This design was run with a modified .lib file in place of the original IHP SG13G2 PDK's. Gate delays, capacitances and power were changed (see the excerpt below), so these are not the results of the original IHP SG13G2. The PDK's .lef, .gds and wire RC files are unchanged.

File: src/rtl/jump_return_control.sv
// Jump/return redirect control with a circular return-address stack.
// J/JAL/JR produce a registered redirect; JAL pushes pc_plus4 and JR pops and predicts.
module jump_return_control #(
    parameter int          DATA_W = 32,
    parameter int          DEPTH  = 8,
    parameter logic [2:0]  OP_J   = 3'b010,
    parameter logic [2:0]  OP_JAL = 3'b011
) (
    input  logic                      clock,
    input  logic                      reset,
    input  logic                      instr_valid,
    input  logic                      stall,
    input  logic                      flush,
    input  logic [2:0]                opcode,
    input  logic [5:0]                func,
    input  logic [DATA_W-1:0]         ReadData1,
    input  logic [DATA_W-1:0]         pc_plus4,
    input  logic [DATA_W-1:0]         jump_target,
    output logic                      redirect,
    output logic [DATA_W-1:0]         target,
    output logic                      ras_hit,
    output logic                      ras_miss,
    output logic [$clog2(DEPTH):0]    ras_count,
    output logic                      ras_overflow
);

    localparam int                PTR_W    = $clog2(DEPTH);
    localparam int                CNT_W    = PTR_W + 1;
    localparam logic [CNT_W-1:0]  FULL_CNT = CNT_W'(DEPTH);
    localparam logic [8:0]        JR_CODE  = 9'b000001000;

    logic [DATA_W-1:0] r_stack [DEPTH];
    logic [PTR_W-1:0]  r_ptr;
    logic [CNT_W-1:0]  r_count;
    logic              r_overflow;
    logic              r_redirect;
    logic [DATA_W-1:0] r_target;
    logic              r_hit;
    logic              r_miss;

    logic              w_accept;
    logic              w_isJr;
    logic              w_isJ;
    logic              w_isJal;
    logic              w_isJump;
    logic              w_empty;
    logic              w_full;
    logic [PTR_W-1:0]  w_topIdx;
    logic [DATA_W-1:0] w_topData;
    logic              w_topMatch;
    logic              w_push;
    logic              w_pop;

    // r_ptr names the next free slot, so the top of stack sits one below it.
    assign w_accept   = instr_valid && !stall && !flush && !reset;
    assign w_isJr     = ({opcode, func} == JR_CODE);
    assign w_isJ      = !w_isJr && (opcode == OP_J);
    assign w_isJal    = !w_isJr && !w_isJ && (opcode == OP_JAL);
    assign w_isJump   = w_isJr || w_isJ || w_isJal;
    assign w_empty    = (r_count == '0);
    assign w_full     = (r_count == FULL_CNT);
    assign w_topIdx   = r_ptr - PTR_W'(1);
    assign w_topData  = r_stack[w_topIdx];
    assign w_topMatch = (w_topData == ReadData1);
    assign w_push     = w_accept && w_isJal;
    assign w_pop      = w_accept && w_isJr && !w_empty;

    // Stack contents carry no reset; a full push lands on the oldest slot.
    always_ff @(posedge clock) begin
        if (w_push) begin
            r_stack[r_ptr] <= pc_plus4;
        end
    end

    always_ff @(posedge clock) begin
        if (reset) begin
            r_ptr      <= '0;
            r_count    <= '0;
            r_overflow <= 1'b0;
            r_redirect <= 1'b0;
            r_target   <= '0;
            r_hit      <= 1'b0;
            r_miss     <= 1'b0;
        end else if (flush) begin
            r_ptr      <= '0;
            r_count    <= '0;
            r_overflow <= 1'b0;
            r_redirect <= 1'b0;
            r_hit      <= 1'b0;
            r_miss     <= 1'b0;
        end else begin
            r_redirect <= w_accept && w_isJump;
            r_hit      <= w_accept && w_isJr && !w_empty && w_topMatch;
            r_miss     <= w_accept && w_isJr && (w_empty || !w_topMatch);
            if (w_accept && w_isJump) begin
                r_target <= w_isJr ? ReadData1 : jump_target;
            end
            if (w_push) begin
                r_ptr <= r_ptr + PTR_W'(1);
                if (w_full) begin
                    r_overflow <= 1'b1;
                end else begin
                    r_count <= r_count + CNT_W'(1);
                end
            end else if (w_pop) begin
                r_ptr   <= r_ptr - PTR_W'(1);
                r_count <= r_count - CNT_W'(1);
            end
        end
    end

    assign redirect     = r_redirect;
    assign target       = r_target;
    assign ras_hit      = r_hit;
    assign ras_miss     = r_miss;
    assign ras_count    = r_count;
    assign ras_overflow = r_overflow;

endmodule
File: config.mk
export PLATFORM = ihp-sg13g2
export DESIGN_NAME = jump_return_control
export DESIGN_NICKNAME = d
export VERILOG_FILES = /design/src/rtl/jump_return_control.sv
export SDC_FILE = /design/constraint.sdc
export NUM_CORES = 1
export LEC_CHECK = 0
export ABC_AREA = 1
export BUFFER_PORTS_ARGS = -buffer_cell sg13g2_buf_4
export CAP_MARGIN = 20
export CORE_MARGIN = 35
export CORE_UTILIZATION = 45
export DETAILED_ROUTE_END_ITERATION = 10
export HOLD_SLACK_MARGIN = 0.03
export LIB_FILES = /design/modified/sg13g2_stdcell_typ_1p20V_25C.lib
export SLEW_MARGIN = 20
export SYNTH_ARGS = -nofsm -noshare
export SYNTH_HDL_FRONTEND = slang
export SYNTH_SLANG_ARGS = --single-unit
File: constraint.sdc
create_clock -name clock -period 4.1 [get_ports clock]
set_input_delay 0.205 -clock clock [delete_from_list [all_inputs] [get_ports clock]]
set_output_delay 0.205 -clock clock [all_outputs]
set_load 0.005 [all_outputs]
File: ihp-sg13g2_excerpts/config.mk
# From ihp-sg13g2/config.mk (excerpt)
# A value set with ?= is a default, which the design's own settings replace.
export DONT_USE_CELLS += \
sg13g2_lgcp_1 \
sg13g2_sighold \
sg13g2_slgcp_1 \
sg13g2_dfrbp_2
export MIN_ROUTING_LAYER    ?= Metal2
export MAX_ROUTING_LAYER    ?= Metal5
File: ihp-sg13g2_excerpts/tech.lef
# From ihp-sg13g2/lef/sg13g2_tech.lef (excerpt)
LAYER Metal1
  TYPE ROUTING ;
  DIRECTION HORIZONTAL ;
  PITCH 0.42 ;
  WIDTH 0.16 ;
END Metal1
LAYER Metal2
  TYPE ROUTING ;
  DIRECTION VERTICAL ;
  PITCH 0.48 ;
  WIDTH 0.20 ;
END Metal2
LAYER Metal3
  TYPE ROUTING ;
  DIRECTION HORIZONTAL ;
  PITCH 0.42 ;
  WIDTH 0.20 ;
END Metal3
LAYER Metal4
  TYPE ROUTING ;
  DIRECTION VERTICAL ;
  PITCH 0.48 ;
  WIDTH 0.20 ;
END Metal4
LAYER Metal5
  TYPE ROUTING ;
  DIRECTION HORIZONTAL ;
  PITCH 0.42 ;
  WIDTH 0.20 ;
END Metal5
# From ihp-sg13g2/lef/sg13g2_stdcell.lef (excerpt)
SITE CoreSite
  CLASS CORE ;
  SIZE 0.48 BY 3.78 ;
END CoreSite
File: ihp-sg13g2_excerpts/setRC.tcl
# From ihp-sg13g2/setRC.tcl (excerpt)
# Resistance in kohm and capacitance in pF, per um of wire. Final timing uses extracted values instead.
set_layer_rc -layer Metal2 -resistance 2.53519E-03 -capacitance 1.69121E-04
set_layer_rc -layer Metal3 -resistance 1.54329E-03 -capacitance 1.82832E-04
set_layer_rc -layer Metal4 -resistance 6.31424E-04 -capacitance 1.66454E-04
set_layer_rc -layer Metal5 -resistance 6.84051E-04 -capacitance 8.57431E-05
set_wire_rc -signal -resistance 2.07259E-03 -capacitance 1.73072E-04
set_wire_rc -clock -resistance 2.48603E-03 -capacitance 1.44812E-04
File: ihp-sg13g2_excerpts/modified/cells.lib
/* modified .lib (not the original values) */
/* An excerpt, not the whole library; the values are the modified ones that the flow read. It holds,
   for a selection of cell families, the type with the most instances after synthesis (run 1). It
   also covers part of the worst setup path after synthesis (run 1). Some of that path's arcs have
   their delay table, with only the index points near the path's slews and loads. The other tables
   are samples, cut to their first index points. Everything else is left out. */
/* /design/modified/sg13g2_stdcell_typ_1p20V_25C.lib (modified) */
library (sg13g2_stdcell_typ_1p20V_25C) {
  delay_model : table_lookup;
  capacitive_load_unit (1,pf);
  leakage_power_unit : "1pW";
  time_unit : "1ns";
  voltage_unit : "1V";
  nom_voltage : 1.2;
  power_lut_template (POWER_7x7ds1) {
    variable_1 : input_transition_time;
    variable_2 : total_output_net_capacitance;
  }
  lu_table_template (TIMING_DELAY_7x7ds1) {
    variable_1 : input_net_transition;
    variable_2 : total_output_net_capacitance;
  }
  power_lut_template (passive_POWER_7x1ds1) {
    variable_1 : input_transition_time;
  }
  cell (sg13g2_a21oi_1) {
    area : 9.072;
    cell_leakage_power : 69.831;
    pin (Y) {
      direction : "output";
      function : "!((A1*A2)+B1)";
      timing () {
        related_pin : "A1";
        timing_sense : negative_unate;
        timing_type : combinational;
        cell_rise (TIMING_DELAY_7x7ds1) {
          index_1 ("0.0186, 0.0966, 0.174");
          index_2 ("0.001, 0.0234, 0.039");
          values ( \
            "0.0440956, 0.167981, 0.252612", \
            "0.0682889, 0.198492, 0.283522", \
            "0.0815324, 0.224145, 0.310256" \
          );
        }
      }
    }
    pin (A1) {
      direction : "input";
      capacitance : 0.00259197;
    }
    pin (A2) {
      direction : "input";
      capacitance : 0.00262256;
    }
    pin (B1) {
      direction : "input";
      capacitance : 0.00247533;
    }
  }
  cell (sg13g2_and2_1) {
    area : 9.072;
    cell_leakage_power : 93.5748;
    pin (X) {
      direction : "output";
      function : "(A*B)";
      timing () {
        related_pin : "A";
        timing_sense : positive_unate;
        timing_type : combinational;
        cell_rise (TIMING_DELAY_7x7ds1) {
          index_1 ("0.0186, 0.0966, 0.174");
          index_2 ("0.001, 0.0234, 0.039");
          values ( \
            "0.053701, 0.109416, 0.144816", \
            "0.0797746, 0.136278, 0.171616", \
            "0.0968849, 0.154058, 0.189579" \
          );
        }
      }
    }
    pin (A) {
      direction : "input";
      capacitance : 0.00211032;
    }
    pin (B) {
      direction : "input";
      capacitance : 0.00210498;
    }
  }
  cell (sg13g2_buf_2) {
    area : 9.072;
    cell_leakage_power : 118.004;
    pin (X) {
      direction : "output";
      function : "A";
    }
    pin (A) {
      direction : "input";
      capacitance : 0.00280261;
    }
  }
  cell (sg13g2_buf_8) {
    area : 23.5872;
    pin (X) {
      direction : "output";
      function : "A";
      timing () {
        related_pin : "A";
        timing_sense : positive_unate;
        timing_type : combinational;
        cell_fall (TIMING_DELAY_7x7ds1) {
          index_1 ("0.0186, 0.0966, 0.174");
          index_2 ("0.001, 0.1872, 0.312");
          values ( \
            "0.0554759, 0.113154, 0.144586", \
            "0.0881742, 0.146917, 0.178402", \
            "0.109945, 0.170592, 0.202089" \
          );
        }
      }
    }
    pin (A) {
      direction : "input";
      capacitance : 0.00916538;
    }
  }
  cell (sg13g2_dfrbpq_1) {
    area : 48.9888;
    cell_leakage_power : 193.996;
    pin (Q) {
      direction : "output";
      function : "IQ";
      timing () {
        related_pin : "CLK";
        timing_sense : non_unate;
        timing_type : rising_edge;
        cell_fall (TIMING_DELAY_7x7ds1) {
          index_1 ("0.0186, 0.0966, 0.174");
          index_2 ("0.001, 0.0234");
          values ( \
            "0.177428, 0.240486", \
            "0.220678, 0.283881", \
            "0.249754, 0.312923" \
          );
        }
      }
    }
    pin (CLK) {
      direction : "input";
      capacitance : 0.00249271;
      internal_power () {
        rise_power (passive_POWER_7x1ds1) {
          index_1 ("0.0186, 0.0966");
          values ( \
            "0.01889, 0.0182295" \
          );
        }
      }
    }
    pin (D) {
      direction : "input";
      capacitance : 0.00127766;
    }
    pin (RESET_B) {
      direction : "input";
      capacitance : 0.00457799;
    }
    ff (IQ,IQN) {
      clear : "RESET_B'";
      clocked_on : "CLK";
      next_state : "D";
    }
  }
  cell (sg13g2_inv_1) {
    area : 5.4432;
    cell_leakage_power : 30.8716;
    pin (Y) {
      direction : "output";
      function : "!(A)";
    }
    pin (A) {
      direction : "input";
      capacitance : 0.00235131;
    }
  }
  cell (sg13g2_inv_2) {
    area : 7.2576;
    pin (Y) {
      direction : "output";
      function : "!(A)";
      timing () {
        related_pin : "A";
        timing_sense : negative_unate;
        timing_type : combinational;
        cell_rise (TIMING_DELAY_7x7ds1) {
          index_1 ("0.0186, 0.0966");
          index_2 ("0.001, 0.0468, 0.078");
          values ( \
            "0.023604, 0.111279, 0.168365", \
            "0.0444358, 0.167265, 0.22664" \
          );
        }
      }
    }
    pin (A) {
      direction : "input";
      capacitance : 0.0046534;
    }
  }
  cell (sg13g2_mux2_1) {
    area : 18.144;
    cell_leakage_power : 189.681;
    pin (X) {
      direction : "output";
      function : "(!S*A0)+(S*A1)";
      timing () {
        related_pin : "A0";
        timing_sense : positive_unate;
        timing_type : combinational;
        cell_rise (TIMING_DELAY_7x7ds1) {
          index_1 ("0.0186, 0.0966");
          index_2 ("0.001, 0.0234");
          values ( \
            "0.0762072, 0.144328", \
            "0.110464, 0.178905" \
          );
        }
      }
    }
    pin (A0) {
      direction : "input";
      capacitance : 0.00225225;
    }
    pin (A1) {
      direction : "input";
      capacitance : 0.00233653;
    }
    pin (S) {
      direction : "input";
      capacitance : 0.00409075;
    }
  }
  cell (sg13g2_nand2_1) {
    area : 7.2576;
    cell_leakage_power : 31.6858;
    pin (Y) {
      direction : "output";
      function : "!(A*B)";
      internal_power () {
        related_pin : "B";
        rise_power (POWER_7x7ds1) {
          index_1 ("0.0186, 0.0966, 0.174");
          index_2 ("0.001, 0.0234, 0.039");
          values ( \
            "0.00257032, 0.00276473, 0.00273221", \
            "0.00236931, 0.00258536, 0.0025922", \
            "0.0025226, 0.0025041, 0.00255299" \
          );
        }
      }
    }
    pin (A) {
      direction : "input";
      capacitance : 0.0023376;
    }
    pin (B) {
      direction : "input";
      capacitance : 0.00241228;
    }
  }
  cell (sg13g2_nand2_2) {
    area : 10.8864;
    pin (Y) {
      direction : "output";
      function : "!(A*B)";
      timing () {
        related_pin : "A";
        timing_sense : negative_unate;
        timing_type : combinational;
        cell_fall (TIMING_DELAY_7x7ds1) {
          index_1 ("0.0186, 0.0966, 0.174");
          index_2 ("0.001, 0.0468");
          values ( \
            "0.021652, 0.10022", \
            "0.0379581, 0.13251", \
            "0.0471583, 0.160558" \
          );
        }
      }
    }
    pin (A) {
      direction : "input";
      capacitance : 0.00452921;
    }
    pin (B) {
      direction : "input";
      capacitance : 0.00462764;
    }
  }
  cell (sg13g2_nor2_1) {
    area : 7.2576;
    cell_leakage_power : 35.6571;
    pin (Y) {
      direction : "output";
      function : "!(A+B)";
    }
    pin (A) {
      direction : "input";
      capacitance : 0.00264539;
    }
    pin (B) {
      direction : "input";
      capacitance : 0.00253958;
    }
  }
  cell (sg13g2_nor2_2) {
    area : 10.8864;
    pin (Y) {
      direction : "output";
      function : "!(A+B)";
      timing () {
        related_pin : "A";
        timing_sense : negative_unate;
        timing_type : combinational;
        cell_rise (TIMING_DELAY_7x7ds1) {
          index_1 ("0.0186, 0.0966");
          index_2 ("0.001, 0.0234");
          values ( \
            "0.0460917, 0.124258", \
            "0.0733919, 0.160171" \
          );
        }
      }
    }
    pin (A) {
      direction : "input";
      capacitance : 0.00504889;
    }
    pin (B) {
      direction : "input";
      capacitance : 0.00487576;
    }
  }
  cell (sg13g2_o21ai_1) {
    area : 9.072;
    cell_leakage_power : 97.5128;
    pin (Y) {
      direction : "output";
      function : "!((A1+A2)*B1)";
      timing () {
        related_pin : "A1";
        timing_sense : negative_unate;
        timing_type : combinational;
        cell_rise (TIMING_DELAY_7x7ds1) {
          index_1 ("0.0186, 0.0966");
          index_2 ("0.001, 0.0234, 0.039");
          values ( \
            "0.0554784, 0.18561, 0.274717", \
            "0.0791391, 0.212507, 0.301848" \
          );
        }
      }
      internal_power () {
        related_pin : "B1";
        rise_power (POWER_7x7ds1) {
          index_1 ("0.0186, 0.0966");
          index_2 ("0.001, 0.0234");
          values ( \
            "0.00255469, 0.00332939", \
            "0.00232333, 0.00297335" \
          );
        }
      }
    }
    pin (A1) {
      direction : "input";
      capacitance : 0.00293325;
    }
    pin (A2) {
      direction : "input";
      capacitance : 0.00290632;
    }
    pin (B1) {
      direction : "input";
      capacitance : 0.00279238;
    }
  }
  cell (sg13g2_tiehi) {
    area : 7.2576;
    cell_leakage_power : 27.2911;
    pin (L_HI) {
      direction : "output";
      function : "1";
    }
  }
  cell (sg13g2_xnor2_1) {
    area : 14.5152;
    cell_leakage_power : 120.756;
    pin (Y) {
      direction : "output";
      function : "!(A^B)";
      timing () {
        related_pin : "B";
        timing_sense : non_unate;
        timing_type : combinational;
        cell_rise (TIMING_DELAY_7x7ds1) {
          index_1 ("0.0186, 0.0966");
          index_2 ("0.0234, 0.039");
          values ( \
            "0.133355, 0.199972", \
            "0.160005, 0.226837" \
          );
        }
      }
    }
    pin (A) {
      direction : "input";
      capacitance : 0.00657749;
    }
    pin (B) {
      direction : "input";
      capacitance : 0.00595332;
    }
  }
}
(results with the modified .lib)
Cells and area after synthesis (run 1), for the excerpt's cell types --
Cells by type:
- nand2_1 | number 630, area of all instances 4572.3 µm²
- o21ai_1 | number 368, area of all instances 3338.5 µm²
- dfrbpq_1 | number 299, area of all instances 14647.7 µm²
- inv_1 | number 210, area of all instances 1143.1 µm²
- a21oi_1 | number 82, area of all instances 743.9 µm²
- buf_2 | number 67, area of all instances 607.8 µm²
- nor2_1 | number 42, area of all instances 304.8 µm²
- nand2_2 | number 14, area of all instances 152.4 µm²
- nor2_2 | number 8, area of all instances 87.1 µm²
- inv_2 | number 8, area of all instances 58.1 µm²
- xnor2_1 | number 7, area of all instances 101.6 µm²
- buf_8 | number 6, area of all instances 141.5 µm²
- and2_1 | number 4, area of all instances 36.3 µm²
- mux2_1 | number 2, area of all instances 36.3 µm²
- tiehi | number 1, area of all instances 7.3 µm²
- other types (14) | number 200, area of all instances 1885.1 µm²
- total | number 1948, area of all instances 27863.7 µm²

Slew, load and delay along the worst setup path after synthesis (run 1) --
Ideal clock, no wire load.
Launch: path kind reg-to-reg, clock arrival at the launching flip-flop 0.0000 ns
Arc by arc:
- dfrbpq_1 | arc CLK->Q, edge in and out rise->fall, input transition 0.0000 ns, fanout 1, load 0.0090 pF, arc delay 0.1897 ns, output arrival 0.1897 ns
- buf_8 | arc A->X, edge in and out fall->fall, input transition 0.0431 ns, fanout 9, load 0.0217 pF, arc delay 0.0722 ns, output arrival 0.2618 ns
- nand2b_2 | arc A_N->Y, edge in and out fall->fall, input transition 0.0216 ns, fanout 1, load 0.0090 pF, arc delay 0.0810 ns, output arrival 0.3429 ns
- buf_8 | arc A->X, edge in and out fall->fall, input transition 0.0355 ns, fanout 10, load 0.0268 pF, arc delay 0.0706 ns, output arrival 0.4135 ns
- xnor2_1 | arc B->Y, edge in and out fall->rise, input transition 0.0230 ns, fanout 5, load 0.0327 pF, arc delay 0.1745 ns, output arrival 0.5880 ns
- buf_8 | arc A->X, edge in and out rise->rise, input transition 0.2180 ns, fanout 10, load 0.0242 pF, arc delay 0.1214 ns, output arrival 0.7094 ns
- nand3_1 | arc A->Y, edge in and out rise->fall, input transition 0.0306 ns, fanout 2, load 0.0046 pF, arc delay 0.0547 ns, output arrival 0.7640 ns
- nand3_1 | arc A->Y, edge in and out fall->rise, input transition 0.0502 ns, fanout 1, load 0.0048 pF, arc delay 0.0370 ns, output arrival 0.8010 ns
- nand2_2 | arc B->Y, edge in and out rise->fall, input transition 0.0315 ns, fanout 1, load 0.0046 pF, arc delay 0.0354 ns, output arrival 0.8365 ns
- inv_2 | arc A->Y, edge in and out fall->rise, input transition 0.0228 ns, fanout 1, load 0.0048 pF, arc delay 0.0322 ns, output arrival 0.8687 ns
- nand2_2 | arc B->Y, edge in and out rise->fall, input transition 0.0242 ns, fanout 1, load 0.0051 pF, arc delay 0.0345 ns, output arrival 0.9032 ns
- nor2_2 | arc A->Y, edge in and out fall->rise, input transition 0.0242 ns, fanout 1, load 0.0046 pF, arc delay 0.0607 ns, output arrival 0.9639 ns
- nand2_2 | arc A->Y, edge in and out rise->fall, input transition 0.0445 ns, fanout 1, load 0.0051 pF, arc delay 0.0346 ns, output arrival 0.9985 ns
- nor2_2 | arc A->Y, edge in and out fall->rise, input transition 0.0255 ns, fanout 1, load 0.0024 pF, arc delay 0.0533 ns, output arrival 1.0518 ns
- nand3_1 | arc A->Y, edge in and out rise->fall, input transition 0.0363 ns, fanout 2, load 0.0070 pF, arc delay 0.0680 ns, output arrival 1.1198 ns
- nand2_1 | arc A->Y, edge in and out fall->rise, input transition 0.0658 ns, fanout 1, load 0.0047 pF, arc delay 0.0377 ns, output arrival 1.1575 ns
- inv_2 | arc A->Y, edge in and out rise->fall, input transition 0.0303 ns, fanout 1, load 0.0013 pF, arc delay 0.0267 ns, output arrival 1.1841 ns
At the end point: arrival 1.1841 ns, required time 3.9670 ns, setup slack 2.7829 ns

(results with the modified .lib)
==> results.json, run 1 <==
{
  "outcome": "finished clean",
  "ys_seq_elements": 299,
  "routed_wl_um": 68030,
  "final_max_slew_viol_count": 0,
  "ys_seq_area_share_pct": 52.57,
  "synthMuxAreaShare_pct": 0.1302,
  "clkTransAtPathRegs_ns": 0.02,
  "clock_latency_ns": 0.27,
  "cts_setup_buffers": 0,
  "synth_xor_area_share_pct": 0.3647,
  "synth.area.top_cells": "dfrbpq_1, nand2_1, o21ai_1",
  "yosysTopAreaCell": "dfrbpq_1",
  "netlist_area_sq_um": 27860,
  "drc": 0,
  "synth_comb_area_leader": "simple AND/OR/NAND/NOR gates",
  "drv_fanout": 0,
  "synthSimpleGateAreaFrac_pct": 23.77,
  "antenna_found_initial": 0,
  "first_global_vias": 13947,
  "cts_buffer_depth": 3,
  "final.period_utilization_pct": 49.80,
  "grt_max_degree": 9,
  "ir_worst_vdd_mv": 8.139,
  "cap_violations": 0,
  "rows": 65,
  "wl_per_cell_um": 27.38,
  "ant_nets": 0,
  "hpwlAfterDp_um": 54740,
  "worstPathArrival_ns": 2.16,
  "io_buffers": 149,
  "synth_cell_type_count": 29,
  "dr.first_iter.drc_count": 707,
  "max_freq_mhz": 489.8,
  "cts-root-buf": "buf_8",
  "fin_setup_tns_ns": 0,
  "finalClockSkew_ns": 0.01190,
  "crit_type": "flop to flop",
  "cts_sinks": 299,
  "start_kind": "flop",
  "slew_headroom_pct": 86.51,
  "ioPinCount": 150,
  "finalSetupViolations": 0,
  "synth_ff_type": "dfrbpq_1",
  "gp_congestion": 0.5700,
  "final_hold_viol_count": 0,
  "synth-compound-area-share_pct": 14.74,
  "yosysMostFrequentCell": "nand2_1",
  "end_kind": "flop",
  "via_count": 13784,
  "pwr_density_cell_nw_per_um2": 295.0,
  "power.total_mw": 10.11,
  "timing.final.crit_period_ns": 2.042,
  "synthCells": 1948,
  "nWellTaps": 0,
  "total_leakage_power_nw": 882.5,
  "drive_above_1_share_pct": 9.497,
  "cp.required_ns": 4.22,
  "dieWidth_um": 318.8,
  "rsz0062_at_grt": "no",
  "die_area_sq_um": 101700,
  "grt_use_total_pct": 8.560,
  "syn_avg_cell_area_sq_um": 14.30,
  "hold_buffers": 0,
  "syn2layout_area_growth_pct": 23.04,
  "fp.coreArea_sq_um": 61090,
  "synth_top_area_share_pct": 52.57,
  "htreeDepth": 3,
  "cts-resized-gates": 0,
  "worst_pin_slew_ns": 0.3382,
  "die_y_um": 318.8,
  "antennaDiodeCount": 0,
  "yosysWarnings": 1,
  "dr.pass1.iters": 4,
  "min_path_type": "input pin to flop",
  "crit_path_max_fanout": 8,
  "numCtsBuffers": 47,
  "start_util_pct": 45.61,
  "final_nets": 2594,
  "grt_overflow": 0,
  "cts_tree": "done",
  "netlist_top_cells_count": "nand2_1, o21ai_1, dfrbpq_1",
  "grt_pass1_wl_um": 101300,
  "vias_per_cell": 5.547
}
stage by stage:
| stage | setup WS [ns] | utilization (%) | hold WS (ns) | std cells | area [sq um] |
|---|---|---|---|---|---|
| 6_report | 2.058 | 56.12 | 0.1417 | 2485 | 34280 |
| 5_1_grt | 1.881 | 56.12 | 0.1179 | 2485 | 34280 |
| 4_1_cts | 2.063 | 56.12 | 0.1140 | 2485 | 34280 |
| 3_5_place_dp | 1.990 | 52.78 | 0.2857 | 2435 | 32250 |
| 3_3_place_gp | 2.020 | 52.78 | 0.2832 | 2435 | 32250 |
| 2_1_floorplan | 2.783 | - | 0.2733 | 2246 | 30030 |
cell type report:
type                            count  area (sq um)
Multi-Input combinational cell   1306         10870
Inverter                          220          1223
Fill cell                        3539         26810
Tie cell                          299          2170
Clock buffer                       49          2027
Clock inverter                      1         10.89
Sequential cell                   299         14650
Timing Repair Buffer              311          3339
metal layers:
metal   GRT usage, %  part of all wire [%]  wire length, um  vias up
Metal1             -                     -                -     7192
Metal2         19.29                    48            32670     6304
Metal3         15.16                    49            33160      284
Metal4        0.1355                   3.2             2173        4
Metal5             0                 0.038               26        -
layout by cell type, fill, tap and decap left out:
cell,n
nand2b_1,20
a21oi_1,82
nor4_1,1
buf_4,149
nand2_2,14
a22oi_1,1
inv_4,3
xnor2_1,7
tiehi,299
dfrbpq_1,299
and2_1,4
inv_2,8
nor3_1,1
nor3_2,1
nand4_1,4
buf_8,9
a21o_1,1
nand3_1,82
nand2b_2,4
nor2b_1,7
nand3b_1,27
nor2_2,8
buf_16,40
buf_1,162
mux2_1,2
inv_1,210
nor2_1,42
nand2_1,630
o21ai_1,368
flip-flops by register name (all words and copies together), names as in the netlist:
register	cells
r_stack	256
ras_overflow	1
ras_count	4
redirect	1
ras_miss	1
r_ptr	3
ras_hit	1
target	32
worst paths after layout:
check	from	to	slack, ns	cells past startpoint
setup reg to reg	r_ptr[0]	ras_hit	2.06	16
setup / recovery	r_ptr[0]	ras_hit	2.06	16
hold / removal	flush	ras_overflow	0.14	3
hold reg to reg	r_stack[6][1]	r_stack[6][1]	0.29	2
power breakdown:
part | internal (mW) | switching [mW]
logic | 0.121 | 0.129
registers | 6.87 | 0.0146
clock network | 2.11 | 0.865
critical path, stage by stage, from the launching register on:
cell,delay [ns]
dfrbpq_1,0.20
buf_1,0.16
buf_1,0.19
buf_1,0.19
buf_1,0.19
o21ai_1,0.08
o21ai_1,0.04
nand2_1,0.05
nand2_1,0.04
nand2_1,0.11
xnor2_1,0.07
nand2_1,0.12
nor2_2,0.08
nand3_1,0.05
inv_1,0.05
nand3_1,0.16
nor2_2,0.09
kinds of logic (layout without fill, tap and decap cells):
| kind of cell | after synthesis | after routing |
|---|---|---|
| XOR/XNOR | 7 | 7 |
| AND/OR/NAND/NOR | 845 | 845 |
| multiplexers | 2 | 2 |
| buffers and inverters | 342 | 581 |
| flip-flops | 299 | 299 |
| AO/OA/AOI/OAI | 452 | 452 |
| other | 1 | 299 |
No activity file was read; power rests on OpenSTA's default activity.
==> run 2: changes to the inputs <==
==> constraint.sdc (replaced) <==
create_clock -name clock -period 1.9 [get_ports clock]
set_input_delay 0.095 -clock clock [delete_from_list [all_inputs] [get_ports clock]]
set_output_delay 0.095 -clock clock [all_outputs]
set_load 0.005 [all_outputs]
(results with the modified .lib)
==> results.json, run 2 (synthesis results as in run 1) <==
{
  "outcome": "finished clean",
  "crit_path_max_fanout": 8,
  "rsz0062_at_grt": "no",
  "place_ws_ns": 0.1746,
  "start_util_pct": 45.61,
  "ir_worst_vdd_mv": 21.40,
  "dieWidth_um": 318.8,
  "largest_reg_flops": 256,
  "rows": 65,
  "antenna_found_initial": 0,
  "antennaDiodeCount": 0,
  "first_global_vias": 14111,
  "dr.first_iter.drc_count": 604,
  "crit_chain": "buf_1, buf_1, buf_1, o21ai_1, nand2_1, nand3b_1, nand2_1, nand2_1, nand2_1, nand2_2, nor2_2, nand2_2, nor2_2, nand3_1, nand2_1, inv_2",
  "timing.rr.start": "r_ptr[0]",
  "final_cells": 2523,
  "multi_input_area_sq_um": 10870,
  "final_hold_viol_count": 0,
  "cp_slowest_stage_delay_ns": 0.27,
  "cts_tree": "done",
  "worstPathArrival_ns": 1.84,
  "end_kind": "flop",
  "top_layer": "Metal5",
  "power.total_mw": 21.84,
  "final_max_slew_viol_count": 0,
  "seqPwrFrac_pct": 68.0,
  "worst-r2r-cell-count": 16,
  "wl_metal2_um": 32680,
  "r2r_end": "ras_miss",
  "crit_path_top_delay_cell": "dfrbpq_1",
  "dr.pass1.iters": 5,
  "clock_latency_ns": 0.27,
  "ant_nets": 0,
  "clkTransAtPathRegs_ns": 0.02,
  "fin_setup_tns_ns": 0,
  "wl_metal3_um": 33270,
  "path_buf_inv": 4,
  "max_freq_mhz": 588.6,
  "grt_overflow": 0,
  "io_buffers": 149,
  "crit_start": "r_ptr[0]",
  "start_kind": "flop",
  "cp.depth": 16,
  "final_util_pct": 56.85,
  "p_switching_mw": 2.174,
  "grt_pass1_wl_um": 101400,
  "placed_area_sq_um": 32490,
  "hpwlAfterDp_um": 55050,
  "layout_setup_ws_ns": 0.2010,
  "grt_use_total_pct": 8.579,
  "ioPinCount": 150,
  "worst_pin_slew_ns": 0.3218,
  "cts-root-buf": "buf_8",
  "final_area_sq_um": 34730,
  "grt_max_degree": 9,
  "critPathMostFrequentCell": "nand2_1",
  "drc": 0,
  "slew_headroom_pct": 87.17,
  "crit_path_end": "ras_miss",
  "min_path_type": "input pin to flop",
  "gp_congestion": 0.5677,
  "numCtsBuffers": 47,
  "routed-wl-metal4_um": 2623,
  "vias_per_cell": 5.558,
  "final_nets": 2632,
  "total_leakage_power_nw": 880.6,
  "cp.required_ns": 2.04,
  "cap_violations": 0,
  "comb_power_share_pct": 2.6,
  "timing.final.crit_period_ns": 1.699,
  "drv_fanout": 0,
  "htreeDepth": 3,
  "power.internal_mw": 19.66,
  "wl_per_cell_um": 27.18,
  "cts_setup_buffers": 0,
  "dp.cells": 2461,
  "seqCellArea_sq_um": 14650,
  "routed_wl_um": 68580,
  "fp.coreArea_sq_um": 61090,
  "pwr_density_cell_nw_per_um2": 628.7,
  "crit_type": "flop to flop",
  "final.period_utilization_pct": 89.42,
  "final_common_cell": "nand2_1",
  "die_area_sq_um": 101700,
  "die_y_um": 318.8,
  "nWellTaps": 0,
  "cts_buffer_depth": 3,
  "nFillCells": 3459,
  "finalSetupViolations": 0,
  "syn2layout_area_growth_pct": 24.65,
  "via_count": 14023,
  "cts_sinks": 299,
  "switching_share_pct": 9.957,
  "drive_above_1_share_pct": 10.07,
  "power_frac_clock_pct": 29.4,
  "whs_ns": 0.05966,
  "finalClockSkew_ns": 0.008391,
  "worst-r2r-setup-slack_ns": 0.20,
  "final_cell_mix": "nand2_1, o21ai_1, dfrbpq_1, tiehi, inv_1",
  "critPathTopFamily": "simple AND/OR/NAND/NOR gates",
  "top_register": "r_stack"
}
-- run 2: timing repair --
action                     CTS  global route
hold endpoints to repair    13             0
gates resized for setup      0             2
hold buffers                12             0
setup endpoints to repair    0             3
-- run 2: power groups by stage --
| stage | clock, mW | combinational, mW | sequential [mW] |
|---|---|---|---|
| final | 6.42 | 0.566 | 14.9 |
| after global routing | 6.65 | 0.628 | 14.9 |
| after CTS | 6.45 | 0.557 | 14.9 |
| after detailed placement | 0 | 0.534 | 15.0 |
| after global placement | 0 | 0.530 | 15.0 |
| after floorplan | 0 | 0.255 | 14.9 |
-- run 2: final cells by class --
type | instances | area share, %
Sequential cell | 299 | 42.17
Timing Repair Buffer | 349 | 10.90
Inverter | 220 | 3.521
Tie cell | 299 | 6.248
Clock buffer | 49 | 5.835
Multi-Input combinational cell | 1306 | 31.30
Clock inverter | 1 | 0.03134
-- run 2: worst min-delay path by stage --
stage	start	endpoint	slack, ns	cells after the start
6_report	jump_target[1]	target[1]	0.06	5
4_1_cts	jump_target[4]	target[4]	0.03	5
3_5_place_dp	r_stack[6][9]	r_stack[6][9]	0.29	2
3_3_place_gp	r_stack[6][13]	r_stack[6][13]	0.28	2
5_1_grt	jump_target[1]	target[1]	0.04	5
2_1_floorplan	reset	target[18]	0.21	3
-- run 2: worst min-delay path, delay by kind of cell --
family	cells	cell delay [ns]
and+or+nand+nor	1	0.03
buffers and inverters	2	0.09
AOI/OAI and AO/OA	2	0.08
-- run 2: metal layers --
layer / vias up / track usage, %
Metal1: 7274 / -
Metal2: 6414 / 19.33
Metal3: 333 / 15.14
Metal4: 2 / 0.2053
Metal5: - / 0
